## config.mk

```make
export PLATFORM = ihp-sg13g2
export DESIGN_NAME = posit_decode_arbiter
export DESIGN_NICKNAME = d
export VERILOG_FILES = /design/src/rtl/posit_decode_arbiter.sv
export SDC_FILE = /design/constraint.sdc
export NUM_CORES = 1
export LEC_CHECK = 0
export CAP_MARGIN = 5
export CORE_ASPECT_RATIO = 0.9
export CORE_UTILIZATION = 38
export DETAILED_ROUTE_END_ITERATION = 8
export DONT_BUFFER_PORTS = 1
export MAX_ROUTING_LAYER = Metal4
export PLACE_DENSITY = 0.57
export RECOVER_POWER = 50
export SLEW_MARGIN = 5
export SYNTH_ARGS = -nofsm -noshare
export SYNTH_HDL_FRONTEND = slang
export SYNTH_HIERARCHICAL = 1
export SYNTH_SLANG_ARGS = --single-unit
export TNS_END_PERCENT = 50
```

## constraint.sdc

```tcl
create_clock -name clk -period 4 [get_ports clk]
set_clock_uncertainty 0.15 [all_clocks]
set_input_delay 0.2 -clock clk [delete_from_list [all_inputs] [get_ports clk]]
set_output_delay 0.2 -clock clk [all_outputs]
set_load 0.05 [all_outputs]
```

## src/rtl/posit_decode_arbiter.sv

```systemverilog
// Shared posit decoder with a round-robin front end.
// Several requesters compete for one posit_denormalize instance. The accepted
// word goes through a capture register (stage A) and the decoded fields land
// in an output register (stage B). The result leaves through an rts/rtr port
// tagged with the index of the requester that supplied it.

// Combinational posit field extractor.
// Zero and NaR are flagged, and all other fields read as zero for them.
// For ordinary values the sign is split off and the two's-complement magnitude
// is decoded. The regime run gives k, and scale = k*2^ES + exponent. The
// fraction is left-aligned without the hidden bit.
module posit_denormalize #(
  parameter int N  = 16,
  parameter int ES = 0,
  parameter int SW = 5,
  parameter int FW = 13
) (
  input  logic [N-1:0]  posit,
  output logic          sign,
  output logic          inf,
  output logic          zero,
  output logic [SW-1:0] scale,
  output logic [FW-1:0] fraction
);
  localparam int CW = $clog2(N);

  logic [N-2:0]  body;
  logic          rbit;
  logic          stop;
  logic [CW-1:0] run;
  logic [N-4:0]  rest;
  logic [SW-1:0] regime;
  logic [SW-1:0] expo;
  logic          special;

  // Magnitude below the sign bit, regime run length, and the bits after the terminator
  always_comb begin
    body = posit[N-1] ? (~posit[N-2:0] + {{(N-2){1'b0}}, 1'b1}) : posit[N-2:0];
    rbit = body[N-2];
    run  = '0;
    stop = 1'b0;
    for (int i = N - 2; i >= 0; i--) begin
      if (!stop) begin
        if (body[i] == rbit) run = run + CW'(1);
        else                 stop = 1'b1;
      end
    end
    // The regime occupies run bits plus one terminator. Shifting the remaining
    // N-3 low bits left by run-1 discards the rest of the regime in one step.
    rest   = body[N-4:0] << (run - CW'(1));
    regime = rbit ? (SW'(run) - SW'(1)) : (SW'(0) - SW'(run));
  end

  if (ES > 0) begin : g_exp
    assign expo = SW'(rest[N-4 -: ES]);
  end else begin : g_noexp
    assign expo = '0;
  end

  // Special-value detection, and final field selection
  always_comb begin
    special  = ~|posit[N-2:0];
    zero     = special & ~posit[N-1];
    inf      = special &  posit[N-1];
    sign     = special ? 1'b0 : posit[N-1];
    scale    = special ? '0 : ((regime << ES) + expo);
    fraction = special ? '0 : rest[FW-1:0];
  end
endmodule

// SW and FW are the closed forms of GET_SCALE_WIDTH and GET_FRACTION_WIDTH
// when no extra guard bits are requested.
module posit_decode_arbiter #(
  parameter  int POSIT_WIDTH = 16,
  parameter  int POSIT_ES    = 0,
  parameter  int NUM_REQ     = 4,
  localparam int SW          = $clog2(POSIT_WIDTH) + POSIT_ES + 1,
  localparam int FW          = POSIT_WIDTH - POSIT_ES - 3,
  localparam int IW          = $clog2(NUM_REQ)
) (
  input  logic                           clk,
  input  logic                           rst_n,
  input  logic [NUM_REQ-1:0]             req_rts_i,
  output logic [NUM_REQ-1:0]             req_rtr_o,
  input  logic [NUM_REQ*POSIT_WIDTH-1:0] req_posit_i,
  output logic                           rts_o,
  input  logic                           rtr_i,
  output logic [IW-1:0]                  id_o,
  output logic                           sign_o,
  output logic                           inf_o,
  output logic                           zero_o,
  output logic [SW-1:0]                  scale_o,
  output logic [FW-1:0]                  fraction_o
);
  logic [IW-1:0]          ptr;
  logic [NUM_REQ-1:0]     grant;
  logic [IW-1:0]          grant_id;
  logic [IW-1:0]          idx;
  logic                   found;
  logic [POSIT_WIDTH-1:0] grant_word;

  logic                   a_valid;
  logic [POSIT_WIDTH-1:0] a_posit;
  logic [IW-1:0]          a_id;
  logic                   b_valid;

  logic                   b_load;
  logic                   a_adv;
  logic                   a_ready;
  logic                   take;

  logic                   dec_sign;
  logic                   dec_inf;
  logic                   dec_zero;
  logic [SW-1:0]          dec_scale;
  logic [FW-1:0]          dec_fraction;

  // Round-robin search: the first active requester at or after ptr wins
  always_comb begin
    grant    = '0;
    grant_id = '0;
    idx      = '0;
    found    = 1'b0;
    for (int off = 0; off < NUM_REQ; off++) begin
      idx = IW'((int'(ptr) + off) % NUM_REQ);
      if (!found && req_rts_i[idx]) begin
        found       = 1'b1;
        grant[idx]  = 1'b1;
        grant_id    = idx;
      end
    end
  end

  assign b_load     = !b_valid || rtr_i;
  assign a_adv      = a_valid && b_load;
  assign a_ready    = !a_valid || a_adv;
  assign req_rtr_o  = (rst_n && a_ready) ? grant : '0;
  assign take       = |req_rtr_o;
  assign grant_word = req_posit_i[grant_id*POSIT_WIDTH +: POSIT_WIDTH];
  assign rts_o      = b_valid;

  // After a transfer, the requester just served drops to lowest priority
  always_ff @(posedge clk or negedge rst_n) begin
    if (!rst_n) begin
      ptr <= '0;
    end else if (take) begin
      ptr <= (grant_id == IW'(NUM_REQ - 1)) ? '0 : grant_id + IW'(1);
    end
  end

  // Stage A captures the granted word. It empties only when it advances and nothing new arrives.
  always_ff @(posedge clk or negedge rst_n) begin
    if (!rst_n) begin
      a_valid <= 1'b0;
      a_posit <= '0;
      a_id    <= '0;
    end else if (take) begin
      a_valid <= 1'b1;
      a_posit <= grant_word;
      a_id    <= grant_id;
    end else if (a_adv) begin
      a_valid <= 1'b0;
    end
  end

  posit_denormalize #(
    .N  (POSIT_WIDTH),
    .ES (POSIT_ES),
    .SW (SW),
    .FW (FW)
  ) u_dec (
    .posit    (a_posit),
    .sign     (dec_sign),
    .inf      (dec_inf),
    .zero     (dec_zero),
    .scale    (dec_scale),
    .fraction (dec_fraction)
  );

  // Stage B: the payload stays frozen while the result waits for rtr_i
  always_ff @(posedge clk or negedge rst_n) begin
    if (!rst_n) begin
      b_valid    <= 1'b0;
      id_o       <= '0;
      sign_o     <= 1'b0;
      inf_o      <= 1'b0;
      zero_o     <= 1'b0;
      scale_o    <= '0;
      fraction_o <= '0;
    end else if (b_load) begin
      b_valid <= a_valid;
      if (a_valid) begin
        id_o       <= a_id;
        sign_o     <= dec_sign;
        inf_o      <= dec_inf;
        zero_o     <= dec_zero;
        scale_o    <= dec_scale;
        fraction_o <= dec_fraction;
      end
    end
  end
endmodule
```

==> results.md, run 1 <==
* Design Power at 3.19 mW
* Buf+Inv Stages, Crit Path at 2
* Final setup fails at 0
* Io pins at 99
* Unique cell type count in the Yosys netlist at 37
* Pleak at 883 nW
* Largest net degree at the start of global routing at 13
* Global-route wire length before repair at 27.6 mm
* CTS tree: built
* TNS Setup at 0 ns
* Vias/cell at 7.17
* Die height at 177 um
* WL Metal4 at 740 um
* Clock slew at reported path FFs at 0.03 ns
* Slew Limit Headroom at 73.3%
* Vias in the first global route at 4273
* Drt drc at 0
* Tmin final at 3.40 ns
* Critical path, cell by cell: buf_1 -> nor4_2 -> nand4_1 -> a21oi_2 -> nor2_2 -> a221oi_1 -> a21o_1 -> nand3_1 -> a221oi_1 -> or2_1 -> buf_1 -> mux4_1 -> o21ai_1 -> o21ai_1 -> mux2_1
* Syn Area/Cell at 15.0 um2
* Worst-Skew Late Latency at 0.18 ns
* FF-to-FF path depth at 15
* Commonest non-fill, non-tap cell in the layout: mux2_1
* Slowest Stage Delay on Critical Path at 0.38 ns
* Root Buffer Master: buf_8
* Wire length on Metal3 at 9.03 mm
* FILL cells at 1390
* RSZ-0062 raised after global routing: false
* CP top delay family: simple AND/OR/NAND/NOR gates
* Worst setup path class: reg2reg
* Well tap count at 0
* WL final at 17.7 mm
* Synthesized area at 8470 um2
* Tightest Pin Transition at 0.671 ns
* CTS buffer count at 9
* Status: completed
* Max-fanout violation count at 0
* Footprint of the multi-input gates at 5410 um2
* Top FF cell, synth: dfrbpq_1
* Antenna cells at 0
* YS warnings at 4
* DP Worst Slack at 0.667 ns
* Overflow after GRT at 0
* Via count at 4202
* Starting Density at 38.6%
* CP Data Arrival Time at 3.30 ns
* Layout area overhead at -0.150%
* CP Launch Type: flip-flop
* Worst r2r dst: fraction_o[11]
* Wire length on Metal2 at 7.93 mm
* DP Area at 8090 um2
* Util after Layout at 38.5%
* Slew Viols, Final at 0
* VDD IR max at 3320 uV
* Fmax at 294 MHz
* Crit path max fanout at 8
* Critical R2R Launch: a_posit[4]
* Commonest cells after routing, fill and taps aside: mux2_1 (60), buf_1 (54), nand2_1 (50), dfrbpq_1 (45), nand3_1 (41)
* RD Place Congestion at 0.743
* Final Hold Fails at 0
* H-tree depth at 3
* Final Cell Area at 8460 um2
* Proportion of layout cells with a drive suffix above 1 at 6.14%
* Synthesized Nets at 635
* Crit path capture type: flip-flop
* WP data required at 3.91 ns
* Hold WS at 0.0339 ns
* DP Cell Count at 563
* Post-Layout Cell Count at 586
* Worst Min Path Start: rtr_i
* Nets at 656
* DRT Pass-1 Iters at 4
* Worst path slowest cell: nand4_1
* FF+latch count, synth at 45
* Highest routing layer actually used: Metal4
* Hold Path End: rts_o
* Max cap viols at 0
* Dpl hpwl at 14.3 mm
* DR iter-0 viols at 300
* Antenna viol nets, final at 0
* Hold path cells at 2
* Drt wl/cell at 30.2 um
* Clock tree buffer depth at 2
* Seq/Total Area, Yosys at 26.0%
* Sequential cell area at 2200 um2
* Pwr/cell area at 377 nW/um2
* Post_cts resized at 0
* Worst hold path class: in2reg
* Row count at 37
* Die Width at 192 um
* Cell count after synthesis at 564
* GRT Total Usage at 9.70%
* Initial antenna violation count at 0
* Core ar. at 22000 um2
* Port buffer count at 0
* Die area at 34000 um2
* Clock tree sinks at 45
* Final Cycle Share at 84.9%
* Reg2reg setup slack at 0.60 ns
* Final setup margin at 0.604 ns
[where the power goes]
group / internal, mW / switching (mW)
logic: 0.863 / 0.937
registers: 0.845 / 0.258
clock network: 0.167 / 0.114
total: 1.88 / 1.31
[what timing repair did]
action | 4_1_cts | 5_1_grt
setup endpoints to repair | 0 | 0
hold buffers | 7 | 0
setup buffers | 0 | 0
endpoints found under the hold margin | 10 | 0
[worst register-to-register path: cells and delay by family (launching register included)]
family | cells | stage delay, ns
buf+inv | 2 | 0.39
flops | 1 | 0.18
compound gates | 6 | 1.05
mux | 2 | 0.39
simple gates | 5 | 1.12
[state kept, by name, summed over array words and instances, names as in the netlist]
name and cells:
rts_o 1, a_posit 16, scale_o 5, sign_o 1, inf_o 1, zero_o 1
ptr 2, a_id 2, a_valid 1, fraction_o 13, id_o 2
[how the worst max path moves through the flow]
stage / endpoint / from / depth (start not counted) / slack [ns]
6_report: fraction_o[11] / a_posit[4] / 15 / 0.60
3_3_place_gp: fraction_o[7] / a_posit[15] / 19 / 0.75
4_1_cts: fraction_o[11] / a_posit[4] / 15 / 0.65
2_1_floorplan: fraction_o[11] / a_posit[3] / 19 / 1.18
3_5_place_dp: fraction_o[11] / a_posit[4] / 15 / 0.67
5_1_grt: fraction_o[7] / a_posit[15] / 19 / 0.29
[layer usage]
layer,GRT usage (%),up-vias
Metal1,-,2138
Metal2,15.2,1928
Metal3,12.7,136
Metal4,0.301,0
Metal5,-,-
[cell families after synthesis]
logic type | Yosys count | synth area share [%]
AND/OR/NAND/NOR | 246 | 28.0
AO/OA/AOI/OAI | 98 | 12.4
multiplexers | 79 | 19.3
buffers and inverters | 72 | 10.2
flip-flops | 45 | 26.0
XOR/XNOR | 24 | 4.11
[cell type report]
class                           instances  area share [%]
Inverter                               21            1.35
Multi-Input combinational cell        447            63.9
Clock buffer                            9            2.51
Timing Repair Buffer                   61            5.98
Sequential cell                        45            26.1
Clock inverter                          3           0.193
[Yosys cell counts, types with 5 or more instances]
| master | count | share of area (%) |
|---|---|---|
| a221oi_1 | 11 | 1.9 |
| nor3_2 | 5 | 0.96 |
| a21o_1 | 14 | 2.1 |
| mux2_1 | 60 | 13 |
| nor2_1 | 34 | 2.9 |
| mux2_2 | 10 | 2.4 |
| nor3_1 | 15 | 1.6 |
| nor4_1 | 15 | 1.9 |
| nand2_1 | 50 | 4.3 |
| buf_1 | 19 | 1.6 |
| or3_1 | 6 | 0.90 |
| xnor2_1 | 23 | 3.9 |
| buf_8 | 9 | 2.5 |
| nand2b_1 | 11 | 1.2 |
| and2_1 | 10 | 1.1 |
| or2_1 | 10 | 1.1 |
| buf_4 | 8 | 1.4 |
| mux4_1 | 9 | 4.0 |
| nand4_1 | 13 | 1.7 |
| o21ai_1 | 22 | 2.4 |
| nor2b_1 | 8 | 0.86 |
| a22oi_1 | 27 | 3.5 |
| and3_1 | 5 | 0.75 |
| dfrbpq_1 | 45 | 26 |
| nand3_1 | 41 | 4.4 |
| nor4_2 | 8 | 2.1 |
| inv_1 | 21 | 1.3 |
| a21oi_1 | 23 | 2.5 |
| buf_2 | 11 | 1.2 |
Note: power is estimated with default switching activity, not from simulation.
==> inputs of run 2 (changes only) <==
--- a/config.mk
+++ b/config.mk
@@ -11,7 +11,7 @@
 export DETAILED_ROUTE_END_ITERATION = 8
 export DONT_BUFFER_PORTS = 1
 export MAX_ROUTING_LAYER = Metal4
-export PLACE_DENSITY = 0.57
+export PLACE_DENSITY = 0.59
 export RECOVER_POWER = 50
 export SLEW_MARGIN = 5
 export SYNTH_ARGS = -nofsm -noshare
==> constraint.sdc (replaced) <==
create_clock -name clk -period 3 [get_ports clk]
set_clock_uncertainty 0.15 [all_clocks]
set_input_delay 0.15 -clock clk [delete_from_list [all_inputs] [get_ports clk]]
set_output_delay 0.15 -clock clk [all_outputs]
set_load 0.05 [all_outputs]
==> run 2 against run 1 <==
  * Utilization up 1.5 points
  * Total power is 38% higher
  * Sequential cell count stayed put
  * Sequential power rose by 34%
  * First-iteration DRC count shrank 19%
  * Largest power group unchanged
==> results.md, run 2 (synthesis gave the netlist of run 1 again) <==
* Crit path capture type: flip-flop
* Max reg flops at 16
* Reg2reg setup slack at 0.13 ns
* RD Place Congestion at 0.745
* Hold path cells at 3
* Fmax at 349 MHz
* Vias in the first global route at 4442
* FILL cells at 1397
* Core ar. at 22000 um2
* Critical path, cell by cell: or4_1 -> nor3_2 -> a221oi_1 -> nor4_2 -> buf_2 -> mux2_1 -> or3_1 -> or2_1 -> a221oi_1 -> or2_2 -> buf_8 -> mux4_1 -> mux2_1 -> a21o_1 -> mux2_1
* CP Data Arrival Time at 2.77 ns
* Clock tree buffer depth at 2
* WP data required at 2.90 ns
* Root Buffer Master: buf_8
* Worst setup path class: reg2reg
* Commonest cells after routing, fill and taps aside: buf_1 (81), mux2_1 (60), nand2_1 (50), dfrbpq_1 (45), nand3_1 (41)
* Max cap viols at 0
* Tightest Pin Transition at 0.699 ns
* GRT Total Usage at 9.35%
* Global-route wire length before repair at 27.4 mm
* Crit path max fanout at 7
* Nets at 694
* Util after Layout at 40.1%
* Max-fanout violation count at 0
* Design Power at 4.39 mW
* Worst path slowest cell: or4_1
* Drt wl/cell at 28.7 um
* Layout area overhead at 3.83%
* Final Hold Fails at 0
* Largest registers: a_posit: 16 flops, fraction_o: 13 flops, scale_o: 5 flops
* Die Width at 192 um
* Cell mode on critical path: mux2_1
* Slew Viols, Final at 0
* Pwr/cell area at 499 nW/um2
* VDD IR max at 26200 uV
* Post-Layout Cell Count at 624
* H-tree depth at 3
* FF-to-FF path depth at 15
* Slowest Stage Delay on Critical Path at 0.30 ns
* Antenna viol nets, final at 0
* Tmin final at 2.87 ns
* Overflow after GRT at 0
* Die area at 34000 um2
* Dpl hpwl at 14.4 mm
* CTS buffer count at 9
* CP Launch Type: flip-flop
* Clock tree sinks at 45
* Antenna cells at 0
* Vias/cell at 6.92
* Final setup fails at 0
* Final Cell Area at 8800 um2
* Status: completed
* RSZ-0062 raised after global routing: true
* Final setup margin at 0.134 ns
* Largest Register: a_posit
* Drt drc at 0
* DR iter-0 viols at 243
* Largest net degree at the start of global routing at 46
* Worst hold path class: in2reg
* Clock slew at reported path FFs at 0.03 ns
* DP Worst Slack at 0.0428 ns
* TNS Setup at 0 ns
* Die height at 177 um
* Slew Limit Headroom at 72.1%
* Well tap count at 0
* DP Area at 8290 um2
* DRT Pass-1 Iters at 4
* Sequential cell area at 2200 um2
* Hold WS at 0.0288 ns
* Starting Density at 38.6%
* Via count at 4321
* Proportion of layout cells with a drive suffix above 1 at 9.29%
* Final Cycle Share at 95.5%
* WL final at 17.9 mm
* Worst-Skew Late Latency at 0.17 ns
* Io pins at 99
* Port buffer count at 0
* Initial antenna violation count at 0
* DP Cell Count at 587
* CTS tree: built
* Footprint of the multi-input gates at 5460 um2
* Commonest non-fill, non-tap cell in the layout: buf_1
* Pleak at 859 nW
* Row count at 37
## run 2: changes by cell type in the layout (fill, tap and decap cells not counted), sizes merged
cell         change
buf             +42
dlygate4sd3      -4
## run 2: area by class of cell
cell class,instances,share of cell area [%]
multi-input combinational,447,62.0
sequential,45,25.1
inverter,21,1.30
timing repair buffer,99,9.01
clock buffer,9,2.41
clock inverter,3,0.186
## run 2: per-layer routing
layer / vias up / global-route usage, % / routed length (um)
Metal4: 0 / 0.131 / 577
Metal5: - / - / 0
Metal1: 2209 / - / -
Metal3: 118 / 12.1 / 8830
Metal2: 1994 / 15.1 / 8510
## run 2: repair_timing
action,4_1_cts,5_1_grt
endpoints found under the hold margin,48,0
setup endpoints to repair,0,13
gates resized for setup,0,12
setup buffers,0,13
hold buffers,3,0
## run 2: final timing paths
| path | from | end |
|---|---|---|
| hold reg to reg | a_valid | rts_o |
| max in group asynchronous | rst_n | a_posit[14] |
| min in group asynchronous | rst_n | scale_o[2] |
| setup reg to reg | a_posit[2] | fraction_o[8] |
| hold / removal | req_rts_i[1] | a_id[1] |
| setup / recovery | a_posit[2] | fraction_o[8] |
## run 2: critical path, delay by kind of cell, from the launching register on
| family | cells | cell delay [ns] |
|---|---|---|
| muxes | 4 | 0.54 |
| AOI/OAI and AO/OA | 3 | 0.37 |
| and+or+nand+nor | 6 | 1.20 |
| DFF | 1 | 0.24 |
| buffers and inverters | 2 | 0.25 |
## run 2: power by group
part / total, mW / switching (mW) / internal (mW)
Combinational: 2.54 / 1.29 / 1.25
Sequential: 1.47 / 0.342 / 1.13
Clock: 0.376 / 0.152 / 0.223
